**config.mk**
```make
export PLATFORM = ihp-sg13g2
export DESIGN_NAME = conv_operand_feeder
export DESIGN_NICKNAME = d
export VERILOG_FILES = /design/src/rtl/conv_feed_pkg.sv /design/src/rtl/conv_feed_ctr.sv /design/src/rtl/conv_operand_feeder.sv
export SDC_FILE = /design/constraint.sdc
export NUM_CORES = 1
export LEC_CHECK = 0
export BUFFER_PORTS_ARGS = -buffer_cell sg13g2_buf_1
export CAP_MARGIN = 5
export CORE_MARGIN = 25
export CORE_UTILIZATION = 40
export CTS_CLUSTER_DIAMETER = 120
export DETAILED_ROUTE_END_ITERATION = 8
export GPL_TIMING_DRIVEN = 0
export PLACE_DENSITY_LB_ADDON = 0.05
export SKIP_LAST_GASP = 1
export SLEW_MARGIN = 0
export SYNTH_ARGS = -nofsm -noshare
export SYNTH_HDL_FRONTEND = slang
export SYNTH_HIERARCHICAL = 1
export SYNTH_SLANG_ARGS = --single-unit
```
**constraint.sdc**
```tcl
create_clock -name clk2 -period 1.8 [get_ports clk2]
set_input_delay 0.36 -clock clk2 [delete_from_list [all_inputs] [get_ports clk2]]
set_output_delay 0.36 -clock clk2 [all_outputs]
set_load 0.02 [all_outputs]
```
**src/rtl/conv_feed_pkg.sv**
```systemverilog
// Shared types, width helpers and default geometry for the CONV operand feeder.
package conv_feed_pkg;

    typedef enum logic [1:0] {
        IDLE   = 2'd0,
        ACTIVE = 2'd1,
        DONE   = 2'd2
    } feed_state_e;

    // Counter width able to hold 0..n-1 (never narrower than one bit).
    function automatic int unsigned cnt_w(input int unsigned n);
        return (n <= 1) ? 1 : $clog2(n);
    endfunction

    function automatic int unsigned padded_size(input int unsigned size, input int unsigned pad);
        return size + 2 * pad;
    endfunction

    function automatic int unsigned frame_len(input int unsigned ci, input int unsigned p);
        return ci * p * p;
    endfunction

    function automatic int unsigned wgt_len(input int unsigned co, input int unsigned ci,
                                            input int unsigned k);
        return co * ci * k * k;
    endfunction

    localparam int unsigned DEF_PADDED_SIZE = padded_size(64, 0);
    localparam int unsigned DEF_FRAME_LEN   = frame_len(3, DEF_PADDED_SIZE);
    localparam int unsigned DEF_WGT_LEN     = wgt_len(8, 3, 3);

endpackage

```
**src/rtl/conv_feed_ctr.sv**
```systemverilog
// Wrapping counter 0..MAX with enable, synchronous clear (priority) and a wrap strobe.
module conv_feed_ctr #(
    parameter int unsigned W   = 4,
    parameter int unsigned MAX = 9
) (
    input  logic         clk2,
    input  logic         rst_n,
    input  logic         clr,
    input  logic         en,
    output logic [W-1:0] cnt,
    output logic         wrap_c
);

    logic [W-1:0] cnt_q;
    logic [W-1:0] cnt_d;

    always_comb begin
        cnt_d  = cnt_q;
        wrap_c = en && (cnt_q == W'(MAX));
        if (clr) begin
            cnt_d = '0;
        end else if (en) begin
            cnt_d = wrap_c ? '0 : cnt_q + W'(1);
        end
    end

    always_ff @(posedge clk2 or negedge rst_n) begin
        if (!rst_n) begin
            cnt_q <= '0;
        end else begin
            cnt_q <= cnt_d;
        end
    end

    assign cnt = cnt_q;

endmodule

```
**src/rtl/conv_operand_feeder.sv**
```systemverilog
// IFM / weight operand source for the CONV engine, fed from two 1-cycle-latency SRAMs.
// Zero-border insertion is built only when CONV_PAD_INSERT_EN is defined.
module conv_operand_feeder
    import conv_feed_pkg::*;
#(
    parameter int unsigned IFM_WIDTH    = 8,
    parameter int unsigned WEIGHT_WIDTH = 8,
    parameter int unsigned IFM_SIZE     = 64,
    parameter int unsigned KERNEL_SIZE  = 3,
    parameter int unsigned PAD          = 0,
    parameter int unsigned CI           = 3,
    parameter int unsigned CO           = 8,
    parameter int unsigned IFM_PASSES   = 1,
    parameter int unsigned IFM_AW       = $clog2(CI*IFM_SIZE*IFM_SIZE),
    parameter int unsigned WGT_AW       = $clog2(CO*CI*KERNEL_SIZE*KERNEL_SIZE)
) (
    input  logic                    clk2,
    input  logic                    rst_n,
    input  logic                    start_conv,
    input  logic                    ifm_read,
    input  logic                    wgt_read,
    output logic                    ifm_mem_rd,
    output logic [IFM_AW-1:0]       ifm_mem_addr,
    input  logic [IFM_WIDTH-1:0]    ifm_mem_rdata,
    output logic                    wgt_mem_rd,
    output logic [WGT_AW-1:0]       wgt_mem_addr,
    input  logic [WEIGHT_WIDTH-1:0] wgt_mem_rdata,
    output logic [IFM_WIDTH-1:0]    ifm,
    output logic                    ifm_valid,
    output logic [WEIGHT_WIDTH-1:0] wgt,
    output logic                    wgt_valid,
    output logic                    wgt_wrap,
    output logic                    ifm_done,
    output logic                    busy,
    output logic                    overrun
);

`ifdef CONV_PAD_INSERT_EN
    localparam int unsigned P_EFF = padded_size(IFM_SIZE, PAD);
`else
    localparam int unsigned P_EFF = IFM_SIZE;
`endif
    localparam int unsigned FRAME = frame_len(CI, P_EFF);
    localparam int unsigned WLEN  = wgt_len(CO, CI, KERNEL_SIZE);
    localparam int unsigned PW    = cnt_w(IFM_PASSES);
    localparam int unsigned WW    = cnt_w(WLEN);

    feed_state_e ifm_st_q, ifm_st_d;
    feed_state_e wgt_st_q, wgt_st_d;
    logic        ovr_q, ovr_d;
    logic        ifm_valid_q, ifm_valid_d;
    logic        ifm_inside_q, ifm_inside_d;
    logic        ifm_done_q, ifm_done_d;
    logic        wgt_valid_q, wgt_valid_d;
    logic        wgt_wrap_q, wgt_wrap_d;

    logic              ifm_fetch_c;
    logic              ifm_inside_c;
    logic              frame_wrap_c;
    logic              last_elem_c;
    logic [IFM_AW-1:0] ifm_addr_c;
    logic [PW-1:0]     pass_cnt;
    logic              wgt_fetch_c;
    logic              wgt_last_c;
    logic [WW-1:0]     wgt_addr;

    // A read sharing a cycle with start_conv is dropped.
    assign ifm_fetch_c = ifm_read && !start_conv && (ifm_st_q == ACTIVE);
    assign wgt_fetch_c = wgt_read && !start_conv && (wgt_st_q == ACTIVE);

`ifdef CONV_PAD_INSERT_EN
    localparam int unsigned SW = cnt_w(P_EFF);
    localparam int unsigned CW = cnt_w(CI);

    logic [SW-1:0] col_cnt, row_cnt;
    logic [CW-1:0] ch_cnt;
    logic          col_wrap_c, row_wrap_c;
    logic [31:0]   col_off_c, row_off_c;

    conv_feed_ctr #(.W(SW), .MAX(P_EFF-1)) u_col (.clk2(clk2), .rst_n(rst_n), .clr(start_conv),
        .en(ifm_fetch_c), .cnt(col_cnt), .wrap_c(col_wrap_c));
    conv_feed_ctr #(.W(SW), .MAX(P_EFF-1)) u_row (.clk2(clk2), .rst_n(rst_n), .clr(start_conv),
        .en(col_wrap_c), .cnt(row_cnt), .wrap_c(row_wrap_c));
    conv_feed_ctr #(.W(CW), .MAX(CI-1)) u_ch (.clk2(clk2), .rst_n(rst_n), .clr(start_conv),
        .en(row_wrap_c), .cnt(ch_cnt), .wrap_c(frame_wrap_c));

    // Offsets wrap to huge values left of the border, so one compare covers both sides.
    assign col_off_c    = 32'(col_cnt) - PAD;
    assign row_off_c    = 32'(row_cnt) - PAD;
    assign ifm_inside_c = (col_off_c < IFM_SIZE) && (row_off_c < IFM_SIZE);
    assign ifm_addr_c   = IFM_AW'(32'(ch_cnt) * (IFM_SIZE * IFM_SIZE) + row_off_c * IFM_SIZE + col_off_c);
`else
    localparam int unsigned EW = cnt_w(FRAME);

    logic [EW-1:0] elem_cnt;

    conv_feed_ctr #(.W(EW), .MAX(FRAME-1)) u_elem (.clk2(clk2), .rst_n(rst_n), .clr(start_conv),
        .en(ifm_fetch_c), .cnt(elem_cnt), .wrap_c(frame_wrap_c));

    assign ifm_inside_c = 1'b1;
    assign ifm_addr_c   = IFM_AW'(elem_cnt);

    if (PAD != 0) begin : g_pad_unsupported
        $error("PAD must be 0 unless CONV_PAD_INSERT_EN is defined");
    end
`endif

    conv_feed_ctr #(.W(PW), .MAX(IFM_PASSES-1)) u_pass (.clk2(clk2), .rst_n(rst_n), .clr(start_conv),
        .en(frame_wrap_c), .cnt(pass_cnt), .wrap_c(last_elem_c));

    conv_feed_ctr #(.W(WW), .MAX(WLEN-1)) u_wgt (.clk2(clk2), .rst_n(rst_n), .clr(start_conv),
        .en(wgt_fetch_c), .cnt(wgt_addr), .wrap_c(wgt_last_c));

    // Next-state and registered-output logic for both streams.
    always_comb begin
        ifm_st_d     = ifm_st_q;
        wgt_st_d     = wgt_st_q;
        ovr_d        = ovr_q;
        ifm_valid_d  = ifm_fetch_c;
        ifm_inside_d = ifm_fetch_c && ifm_inside_c;
        ifm_done_d   = last_elem_c;
        wgt_valid_d  = wgt_fetch_c;
        wgt_wrap_d   = wgt_last_c;
        if (start_conv) begin
            ifm_st_d = ACTIVE;
            wgt_st_d = ACTIVE;
            ovr_d    = 1'b0;
        end else if (ifm_read) begin
            if (ifm_st_q == ACTIVE) begin
                if (last_elem_c) begin
                    ifm_st_d = DONE;
                end
            end else begin
                ovr_d = 1'b1;
            end
        end
    end

    always_ff @(posedge clk2 or negedge rst_n) begin
        if (!rst_n) begin
            ifm_st_q     <= IDLE;
            wgt_st_q     <= IDLE;
            ovr_q        <= 1'b0;
            ifm_valid_q  <= 1'b0;
            ifm_inside_q <= 1'b0;
            ifm_done_q   <= 1'b0;
            wgt_valid_q  <= 1'b0;
            wgt_wrap_q   <= 1'b0;
        end else begin
            ifm_st_q     <= ifm_st_d;
            wgt_st_q     <= wgt_st_d;
            ovr_q        <= ovr_d;
            ifm_valid_q  <= ifm_valid_d;
            ifm_inside_q <= ifm_inside_d;
            ifm_done_q   <= ifm_done_d;
            wgt_valid_q  <= wgt_valid_d;
            wgt_wrap_q   <= wgt_wrap_d;
        end
    end

    assign ifm_mem_rd   = ifm_fetch_c && ifm_inside_c;
    assign ifm_mem_addr = ifm_mem_rd ? ifm_addr_c : '0;
    assign wgt_mem_rd   = wgt_fetch_c;
    assign wgt_mem_addr = wgt_mem_rd ? WGT_AW'(wgt_addr) : '0;

    // SRAM data lands the cycle after the strobe; border slots and idle cycles read as 0.
    assign ifm       = ifm_inside_q ? ifm_mem_rdata : '0;
    assign ifm_valid = ifm_valid_q;
    assign ifm_done  = ifm_done_q;
    assign wgt       = wgt_valid_q ? wgt_mem_rdata : '0;
    assign wgt_valid = wgt_valid_q;
    assign wgt_wrap  = wgt_wrap_q;
    assign busy      = (ifm_st_q == ACTIVE);
    assign overrun   = ovr_q;

endmodule

```
==> results of run 1 <==
-- timing repair --
| action | in CTS | in global routing |
|---|---|---|
| pin swaps | 2 | 2 |
| hold endpoints to repair | 0 | 0 |
| setup endpoints to repair | 9 | 2 |
| setup buffers | 3 | 6 |
| resized for setup | 6 | 4 |
-- critical path, delay by kind of cell --
kind	cells	cell delay, ps
buf+inv	5	480
simple gates	7	850
compound gates	1	120
-- flip-flops by register name, indices dropped and copies added, names as in the netlist --
name,count
ifm_done,1
wgt_st_q,1
u_pass/cnt,1
u_elem/cnt,14
wgt_wrap,1
u_wgt/cnt,8
wgt_valid,1
ifm_st_q,2
ifm_inside_q,1
overrun,1
-- cells by family (layout without fill, tap and decap cells) --
| group | Yosys count | after routing | share of synthesized area [%] |
|---|---|---|---|
| buffers and inverters | 37 | 138 | 8.08 |
| AND/OR/NAND/NOR | 115 | 115 | 33.8 |
| AO/OA/AOI/OAI | 19 | 19 | 5.62 |
| XOR/XNOR | 8 | 8 | 3.49 |
| flip-flops | 31 | 31 | 45.7 |
| multiplexers | 6 | 6 | 3.28 |
-- through the flow --
step	TNS (ps)	total power (W)
finish	0	0.00139
global route	-5.07	0.00145
CTS	0	0.00140
detailed placement	-4610	0.00105
global placement	-936	0.00105
floorplan	0	0.00100
-- power by group --
group	total, W	internal [W]	switching, W
Combinational	0.000106	0.0000419	0.0000638
Sequential	0.000942	0.000935	0.00000691
Clock	0.000346	0.000184	0.000162
Total	0.00139	0.00116	0.000232
-- area by class of cell --
type                    instances  area share [%]
clock buffers                   9            3.13
clock inverters                 1           0.130
repair buffers                 91            16.6
flip-flops and latches         31            36.4
inverters                      28            3.70
plain buffers                   9            2.74
multi-input cells             148            37.3
-- placed cells by master, fill, tap and decap left out, types with 9 or more instances in the layout --
cell	n
nor3_1	10
buf_4	15
buf_1	89
nor3_2	11
nor2_1	25
dfrbpq_1	31
inv_1	28
nand2_1	9
nand3_1	11
and2_1	16
a21oi_1	10
-- worst max-delay path by stage --
stage | from | end | slack, ps | cells after the start
finish | start_conv | ifm_st_q[0] | 90 | 13
global route | start_conv | ifm_st_q[0] | -5 | 13
CTS | start_conv | ifm_st_q[0] | 10 | 13
detailed placement | start_conv | ifm_st_q[0] | -620 | 13
global placement | start_conv | ifm_st_q[0] | -380 | 11
floorplan | start_conv | ifm_st_q[0] | 8 | 10
-- routing by layer --
metal,global-route usage [%],vias to the layer above
Metal4,0,0
Metal1,-,939
Metal5,0,-
Metal2,11.9,714
Metal3,8.66,10
==> impl_metrics.py, run 1 <==
metrics = {
    "setup_path": {
        "crit_type": "in2reg",
        "cpMostUsedCell": "buf_4",
        "r2r_cells": 11,
        "path_max_fanout": 8,
        "r2r_end": "ifm_st_q[0]",
        "slowest_stage": "and4_1",
        "r2r_start": "ifm_st_q[1]",
        "start_kind": "input port",
        "worstPathArrival_ps": 1820,
        "worstPathRequired_ps": 1900,
        "rrSetupSlack_ps": 160,
        "crit_path_end_kind": "flop",
        "critPathMaxStageDelay_ps": 200,
        "crit_chain": "buf_2, buf_8, nand2b_2, buf_4, buf_4, nor2_2, nand4_1, buf_4, nor4_2, and4_1, nor2b_2, nand3b_1, a21o_1",
    },
    "logic_synthesis": {
        "ys_ff_latch": 31,
        "ys_warn_count": 6,
        "synth_fp_nets": 237,
        "yosysSeqAreaShare_pct": 45.7,
        "ys_top_cells_by_count": "dfrbpq_1 (31), inv_1 (27), nor2_1 (26)",
        "yosys.area.top_type": "dfrbpq_1",
        "synth_cell_types": 30,
        "synth_cells": 216,
        "yosysMostFrequentCell": "dfrbpq_1",
        "synth_flop_cell": "dfrbpq_1",
        "synth_top_area_share_pct": 45.7,
        "synthesis.area_um2": 3320,
        "synth.avg_cell_area_um2": 15.4,
        "synth_area_leaders": "dfrbpq_1 (46%), nor2_1 (5.7%), nor3_2 (5.4%), inv_1 (4.4%), and2_1 (4.4%)",
    },
    "detailed_routing": {
        "wirelength_mm": 7.17,
        "drc": 0,
        "via_per_inst": 5.25,
        "wl_metal3_mm": 3.44,
        "ant_nets": 0,
        "drt-metal2-wl_mm": 3.72,
        "wl_per_cell_um": 22.6,
        "wl_metal4_um": 18,
        "num_vias": 1663,
        "top_layer_used": "Metal4",
        "first_pass_iters": 4,
        "drt-initial-drc-count": 58,
    },
    "placed_design": {
        "hpwl_mm": 5.73,
        "place_inst": 298,
        "dpl_cell_area_um2": 3920,
        "dp_slack_ps": -616,
        "port_buffers": 66,
        "place_congestion": 0.608,
    },
    "cells_and_area": {
        "final_layout_size_suffix_gt1_share_pct": 12.6,
        "num-nets-final": 339,
        "fin_cells": 317,
        "syn2layout_area_growth_pct": 25.5,
        "fillCellCount": 484,
        "n_antenna_cell": 0,
        "multi_input_area_um2": 1550,
        "regArea_um2": 1520,
        "fin_util_pct": 52.9,
        "final_area_um2": 4170,
    },
    "global_routing": {
        "grt_antenna_before_repair": 0,
        "globalRoute.totalOverflow": 0,
        "grt_use_total_pct": 5.05,
        "grt_pass1_vias": 1702,
        "grt_first_pass_wirelength_mm": 11.0,
        "grt_max_degree": 9,
    },
    "cts": {
        "hold_buffers": 0,
        "cts_sinks": 31,
        "root_buffer": "buf_4",
        "clk_path_buf_depth": 2,
        "path_clk_slew_ps": 40,
        "cts_made_buffers": 9,
        "cts-htree-levels": 3,
        "cts_tree": "built",
        "insertion_delay_ps": 220,
    },
    "floorplanning": {
        "tap_cells": 0,
        "fp-row-count": 23,
        "die_area_um2": 19900,
        "core_um2": 7890,
        "io_pins": 67,
        "die_h_um": 141,
        "die_w_um": 141,
        "floorplan.initialDensity_pct": 42.1,
    },
    "timing": {
        "max-slew-margin-rel_pct": 89.2,
        "period_minus_slack_ps": 1710,
        "drv_fanout": 0,
        "drv_slew": 0,
        "setup_ws_ps": 88.0,
        "hold_viol": 0,
        "tightest_slew_ps": 271,
        "period_share_pct": 95.1,
        "setup_viol": 0,
        "fmax_ghz": 0.584,
        "fin_worst_skew_ps": 6.07,
        "hold_ws_ps": 287,
    },
    "worst_hold_path": {
        "hold_end": "u_pass/cnt",
        "worstHoldStart": "u_pass/cnt",
        "whs_path_depth": 2,
        "hold_class": "reg2reg",
    },
    "run": {
        "maxCapViolations": 0,
    },
    "outcome": {
        "outcome": "completed",
    },
    "pwr": {
        "vdd_drop_max_mv": 2.34,
        "p_leak_nw": 244,
        "p_per_area_nw_per_um2": 334,
    },
}
Note: power is estimated with default switching activity, not from simulation.
==> run 2, diff against run 1 <==
==> constraint.sdc (replaced) <==
create_clock -name clk2 -period 1.8 [get_ports clk2]
set_input_delay 0.09 -clock clk2 [delete_from_list [all_inputs] [get_ports clk2]]
set_output_delay 0.09 -clock clk2 [all_outputs]
set_load 0.02 [all_outputs]
==> run 2 against run 1 <==
Against the previous run:
- worst setup slack gained 25 ps
- highest routed layer unchanged
- critical endpoint unchanged
- clock power rose by 1%
- sequential power barely moved
==> impl_metrics.py, run 2 (synthesis gave the netlist of run 1 again) <==
metrics = {
    "outcome": {
        "outcome": "completed",
    },
    "cells_and_area": {
        "regArea_um2": 1520,
        "fillCellCount": 457,
        "n_antenna_cell": 0,
        "num-nets-final": 338,
        "multi_input_area_um2": 1550,
        "final_layout_size_suffix_gt1_share_pct": 12.0,
        "syn2layout_area_growth_pct": 24.7,
        "largest_reg_flops": 14,
        "final_cell_mix": "buf_1 (90), dfrbpq_1 (31), inv_1 (28)",
        "final_common_cell": "buf_1",
        "final_area_um2": 4150,
    },
    "timing": {
        "setup_viol": 0,
        "period_share_pct": 93.7,
        "fin_worst_skew_ps": 5.42,
        "tightest_slew_ps": 299,
        "hold_viol": 0,
        "drv_slew": 0,
        "fmax_ghz": 0.593,
        "period_minus_slack_ps": 1690,
        "max-slew-margin-rel_pct": 88.1,
        "setup_ws_ps": 113,
        "drv_fanout": 0,
    },
    "detailed_routing": {
        "ant_nets": 0,
        "drc": 0,
        "num_vias": 1661,
        "first_pass_iters": 4,
        "wl_per_cell_um": 22.8,
        "drt-initial-drc-count": 89,
        "wirelength_mm": 7.19,
        "via_per_inst": 5.26,
    },
    "cts": {
        "cts_sinks": 31,
        "insertion_delay_ps": 220,
        "path_clk_slew_ps": 40,
        "cts_tree": "built",
        "root_buffer": "buf_4",
        "clk_path_buf_depth": 2,
        "cts-htree-levels": 3,
        "cts_made_buffers": 9,
    },
    "global_routing": {
        "grt_use_metal2_pct": 11.7,
        "grt_first_pass_wirelength_mm": 10.9,
        "grt_max_degree": 9,
        "grt_use_total_pct": 4.96,
        "grt.metal3_usage_pct": 8.50,
        "globalRoute.totalOverflow": 0,
        "gr-usage-metal4_pct": 0,
        "grt_pass1_vias": 1665,
        "grt_antenna_before_repair": 0,
        "grt-busiest-layer": "Metal2",
    },
    "setup_path": {
        "cpMostUsedCell": "buf_4",
        "crit_chain": "nand2b_2, buf_8, buf_4, nor2_2, nand4_1, buf_4, nor4_2, and4_1, nor2b_2, nand3b_1, a21o_1",
        "crit_path_end_kind": "flop",
        "crit_end": "ifm_st_q[0]",
        "rrSetupSlack_ps": 110,
        "crit_start": "ifm_st_q[1]",
        "r2r_start": "ifm_st_q[1]",
        "crit_type": "reg2reg",
        "critPathMaxStageDelay_ps": 210,
        "worst-path-stages": 11,
        "cp_top_family": "simple AND/OR/NAND/NOR gates",
        "crit_buf_inv": 3,
        "r2r_end": "ifm_st_q[0]",
        "worstPathArrival_ps": 1800,
        "worstPathRequired_ps": 1910,
        "start_kind": "flop",
        "r2r_cells": 11,
        "slowest_stage": "and4_1",
        "path_max_fanout": 8,
    },
    "placed_design": {
        "place_congestion": 0.627,
        "hpwl_mm": 5.71,
        "port_buffers": 66,
        "dpl_cell_area_um2": 3910,
        "dp_slack_ps": -461,
    },
    "floorplanning": {
        "floorplan.initialDensity_pct": 42.1,
        "die_area_um2": 19900,
        "die_h_um": 141,
        "fp-row-count": 23,
        "core_um2": 7890,
        "io_pins": 67,
        "tap_cells": 0,
        "die_w_um": 141,
    },
    "pwr": {
        "p_per_area_nw_per_um2": 337,
        "p_leak_nw": 249,
        "vdd_drop_max_mv": 2.02,
    },
    "worst_hold_path": {
        "hold_class": "in2reg",
        "worstHoldStart": "start_conv",
    },
    "run": {
        "maxCapViolations": 0,
    },
}
## run 2: worst min-delay path by stage
stage	slack (ps)	cells past startpoint	to
after floorplan	140	1	u_pass/cnt
after global placement	260	2	u_pass/cnt
after detailed placement	270	2	u_pass/cnt
after CTS	60	2	ifm_st_q[0]
after global routing	50	2	ifm_st_q[0]
final	60	2	ifm_st_q[0]
## run 2: through the flow
step	power [W]	util [%]	instances	setup TNS, ps	hold WS (ps)
after floorplan	0.00100	-	216	0	142
after global placement	0.00105	48.2	282	-319	265
after detailed placement	0.00105	49.6	297	-2200	265
after CTS	0.00140	51.6	308	0	57.5
after global routing	0.00145	52.6	316	-5.19	53.9
final	0.00140	52.6	316	0	62.5
## run 2: report_power, final
| group | switching [W] | total, W | internal (W) |
|---|---|---|---|
| combinational | 0.0000634 | 0.000103 | 0.0000399 |
| clock | 0.000165 | 0.000350 | 0.000184 |
| sequential | 0.00000693 | 0.000942 | 0.000935 |
## run 2: cell type report
class	instances	area share, %
clock inverters	1	0.131
plain buffers	9	2.76
repair buffers	90	16.1
inverters	28	3.72
multi-input cells	148	37.5
flip-flops and latches	31	36.6
clock buffers	9	3.15
## run 2: timing repair
item,CTS,global route
pin swaps,2,1
cloned,0,0
setup buffers,1,8
resized for setup,4,3
endpoints found under the setup margin,7,2
hold buffers,0,0
## run 2: metal layers
layer | up-vias | routed length, um
Metal1 | 931 | -
Metal2 | 724 | 3710
Metal3 | 6 | 3440
Metal4 | 0 | 42
Metal5 | - | 0
## run 2: worst reg2reg max path, stage delays in order (launching register included)
cell	delay, ps
dfrbpq_1	190
nand2b_2	150
buf_8	100
buf_4	100
nor2_2	70
nand4_1	140
buf_4	120
nor4_2	140
and4_1	210
nor2b_2	130
nand3b_1	90
a21o_1	120
==> run 3, diff against run 2 <==
--- a/config.mk
+++ b/config.mk
@@ -7,8 +7,10 @@
 export LEC_CHECK = 0
 export BUFFER_PORTS_ARGS = -buffer_cell sg13g2_buf_1
 export CAP_MARGIN = 5
+export CELL_PAD_IN_SITES_DETAIL_PLACEMENT = 0
+export CELL_PAD_IN_SITES_GLOBAL_PLACEMENT = 1
 export CORE_MARGIN = 25
-export CORE_UTILIZATION = 40
+export CORE_UTILIZATION = 36
 export CTS_CLUSTER_DIAMETER = 120
 export DETAILED_ROUTE_END_ITERATION = 8
 export GPL_TIMING_DRIVEN = 0
==> run 3 against run 2 <==
Against the previous run:
- via count fell by 2.6%
- critical path type unchanged
- utilization fell by 6.6 points
- fmax rose by 3.4%
- cell count did not move
==> impl_metrics.py, run 3 (synthesis gave the netlist of run 1 again) <==
metrics = {
    "outcome": {
        "outcome": "completed",
    },
    "setup_path": {
        "rrSetupSlack_ps": 170,
        "start_kind": "flop",
        "r2r_cells": 11,
        "crit_path_end_kind": "flop",
        "worstPathArrival_ps": 1740,
        "worstPathRequired_ps": 1910,
        "path_max_fanout": 8,
        "crit_type": "reg2reg",
        "r2r_end": "ifm_st_q[0]",
        "r2r_start": "ifm_st_q[0]",
    },
    "timing": {
        "period_minus_slack_ps": 1630,
        "hold_ws_ps": 33.4,
        "tightest_slew_ps": 283,
        "setup_ws_ps": 169,
        "max-slew-margin-rel_pct": 88.7,
        "hold_viol": 0,
        "drv_fanout": 0,
        "fmax_ghz": 0.613,
        "drv_slew": 0,
        "fin_worst_skew_ps": 3.48,
        "setup_viol": 0,
        "grt_setup_unrepaired": "no",
        "period_share_pct": 90.6,
    },
    "global_routing": {
        "grt_max_degree": 9,
        "grt_pass1_vias": 1772,
        "grt_use_total_pct": 4.95,
        "grt_antenna_before_repair": 0,
        "globalRoute.totalOverflow": 0,
        "grt_first_pass_wirelength_mm": 11.7,
    },
    "floorplanning": {
        "tap_cells": 0,
        "core_um2": 9030,
        "die_area_um2": 21300,
        "floorplan.initialDensity_pct": 36.8,
        "fp-row-count": 25,
        "die_h_um": 146,
        "die_w_um": 146,
        "io_pins": 67,
    },
    "placed_design": {
        "hpwl_mm": 5.91,
        "place_congestion": 0.601,
        "dp_slack_ps": -476,
        "dpl_cell_area_um2": 3920,
        "place_inst": 298,
        "port_buffers": 66,
    },
    "cts": {
        "root_buffer": "buf_4",
        "cts_tree": "built",
        "cts_sinks": 31,
        "cts_made_buffers": 9,
        "cts-htree-levels": 3,
        "path_clk_slew_ps": 40,
        "insertion_delay_ps": 220,
        "clk_path_buf_depth": 2,
        "hold_buffers": 0,
    },
    "pwr": {
        "p_leak_nw": 314,
        "p_total_w": 0.00139,
        "vdd_drop_max_mv": 3.74,
        "p_per_area_nw_per_um2": 335,
    },
    "detailed_routing": {
        "wirelength_mm": 7.40,
        "ant_nets": 0,
        "first_pass_iters": 3,
        "drc": 0,
        "wl_per_cell_um": 23.4,
        "num_vias": 1618,
        "drt-initial-drc-count": 60,
        "via_per_inst": 5.12,
    },
    "cells_and_area": {
        "final_common_cell": "buf_1",
        "num-nets-final": 338,
        "final_cell_mix": "buf_1 (90), dfrbpq_1 (31), inv_1 (28)",
        "final_layout_size_suffix_gt1_share_pct": 12.0,
        "fin_cells": 316,
        "syn2layout_area_growth_pct": 24.7,
        "final_area_um2": 4150,
        "largest_reg_flops": 14,
        "n_antenna_cell": 0,
    },
    "worst_hold_path": {
        "whs_path_depth": 2,
        "hold_end": "ifm_st_q[1]",
        "worstHoldStart": "start_conv",
        "hold_class": "in2reg",
    },
    "run": {
        "maxCapViolations": 0,
    },
}
run 3: cell counts in the layout (fill, tap and decap cells not counted):
Identical to the previous run, type by type.
run 3: where the power goes:
group	internal [W]	total (W)	switching [W]
logic	0.0000403	0.000105	0.0000645
clock network	0.000184	0.000343	0.000159
registers	0.000936	0.000943	0.00000710
run 3: repair_timing:
action                     4_1_cts  5_1_grt
pin swaps                        2        2
setup endpoints to repair        7        2
setup buffers                    2        6
gates resized for setup          4        3
run 3: per-layer routing:
metal	part of all wire, %	wire [um]	GRT usage (%)	up-vias
Metal5	0	0	0	-
Metal4	0	0	0	0
Metal3	49	3630	8.78	0
Metal2	51	3770	11.3	686
Metal1	-	-	-	932
run 3: final cells by class:
| cell class | instances | area [um2] |
|---|---|---|
| fill | 583 | 4880 |
| timing repair buffer | 90 | 668 |
| inverter | 28 | 154 |
| clock buffer | 9 | 131 |
| buffer | 9 | 114 |
| sequential | 31 | 1520 |
| multi-input combinational | 148 | 1550 |
| clock inverter | 1 | 5.44 |
run 3: stage by stage:
step	setup TNS, ps	utilization, %
final	0	45.9
after global routing	0	45.9
after CTS	0	45.2
after detailed placement	-2530	43.4
after global placement	-380	42.1
after floorplan	0	-
run 3: worst max-delay path: stages (launching register included):
cell      delay [ps]
dfrbpq_1         220
nand2b_2         100
buf_4            100
buf_4            110
nor2_2            70
nand4_1          110
buf_4            130
nor4_2           130
and4_1           200
nor2b_2          130
nand3b_1          90
a21o_1           120
run 3: worst max path at each step:
stage                     start          end  slack, ps
floorplan           ifm_st_q[1]  ifm_st_q[0]         50
finish              ifm_st_q[0]  ifm_st_q[0]        170
detailed placement   start_conv  ifm_st_q[0]       -480
CTS                 ifm_st_q[0]  ifm_st_q[0]         30
global placement     start_conv  ifm_st_q[0]       -210
global route        ifm_st_q[0]  ifm_st_q[0]          2
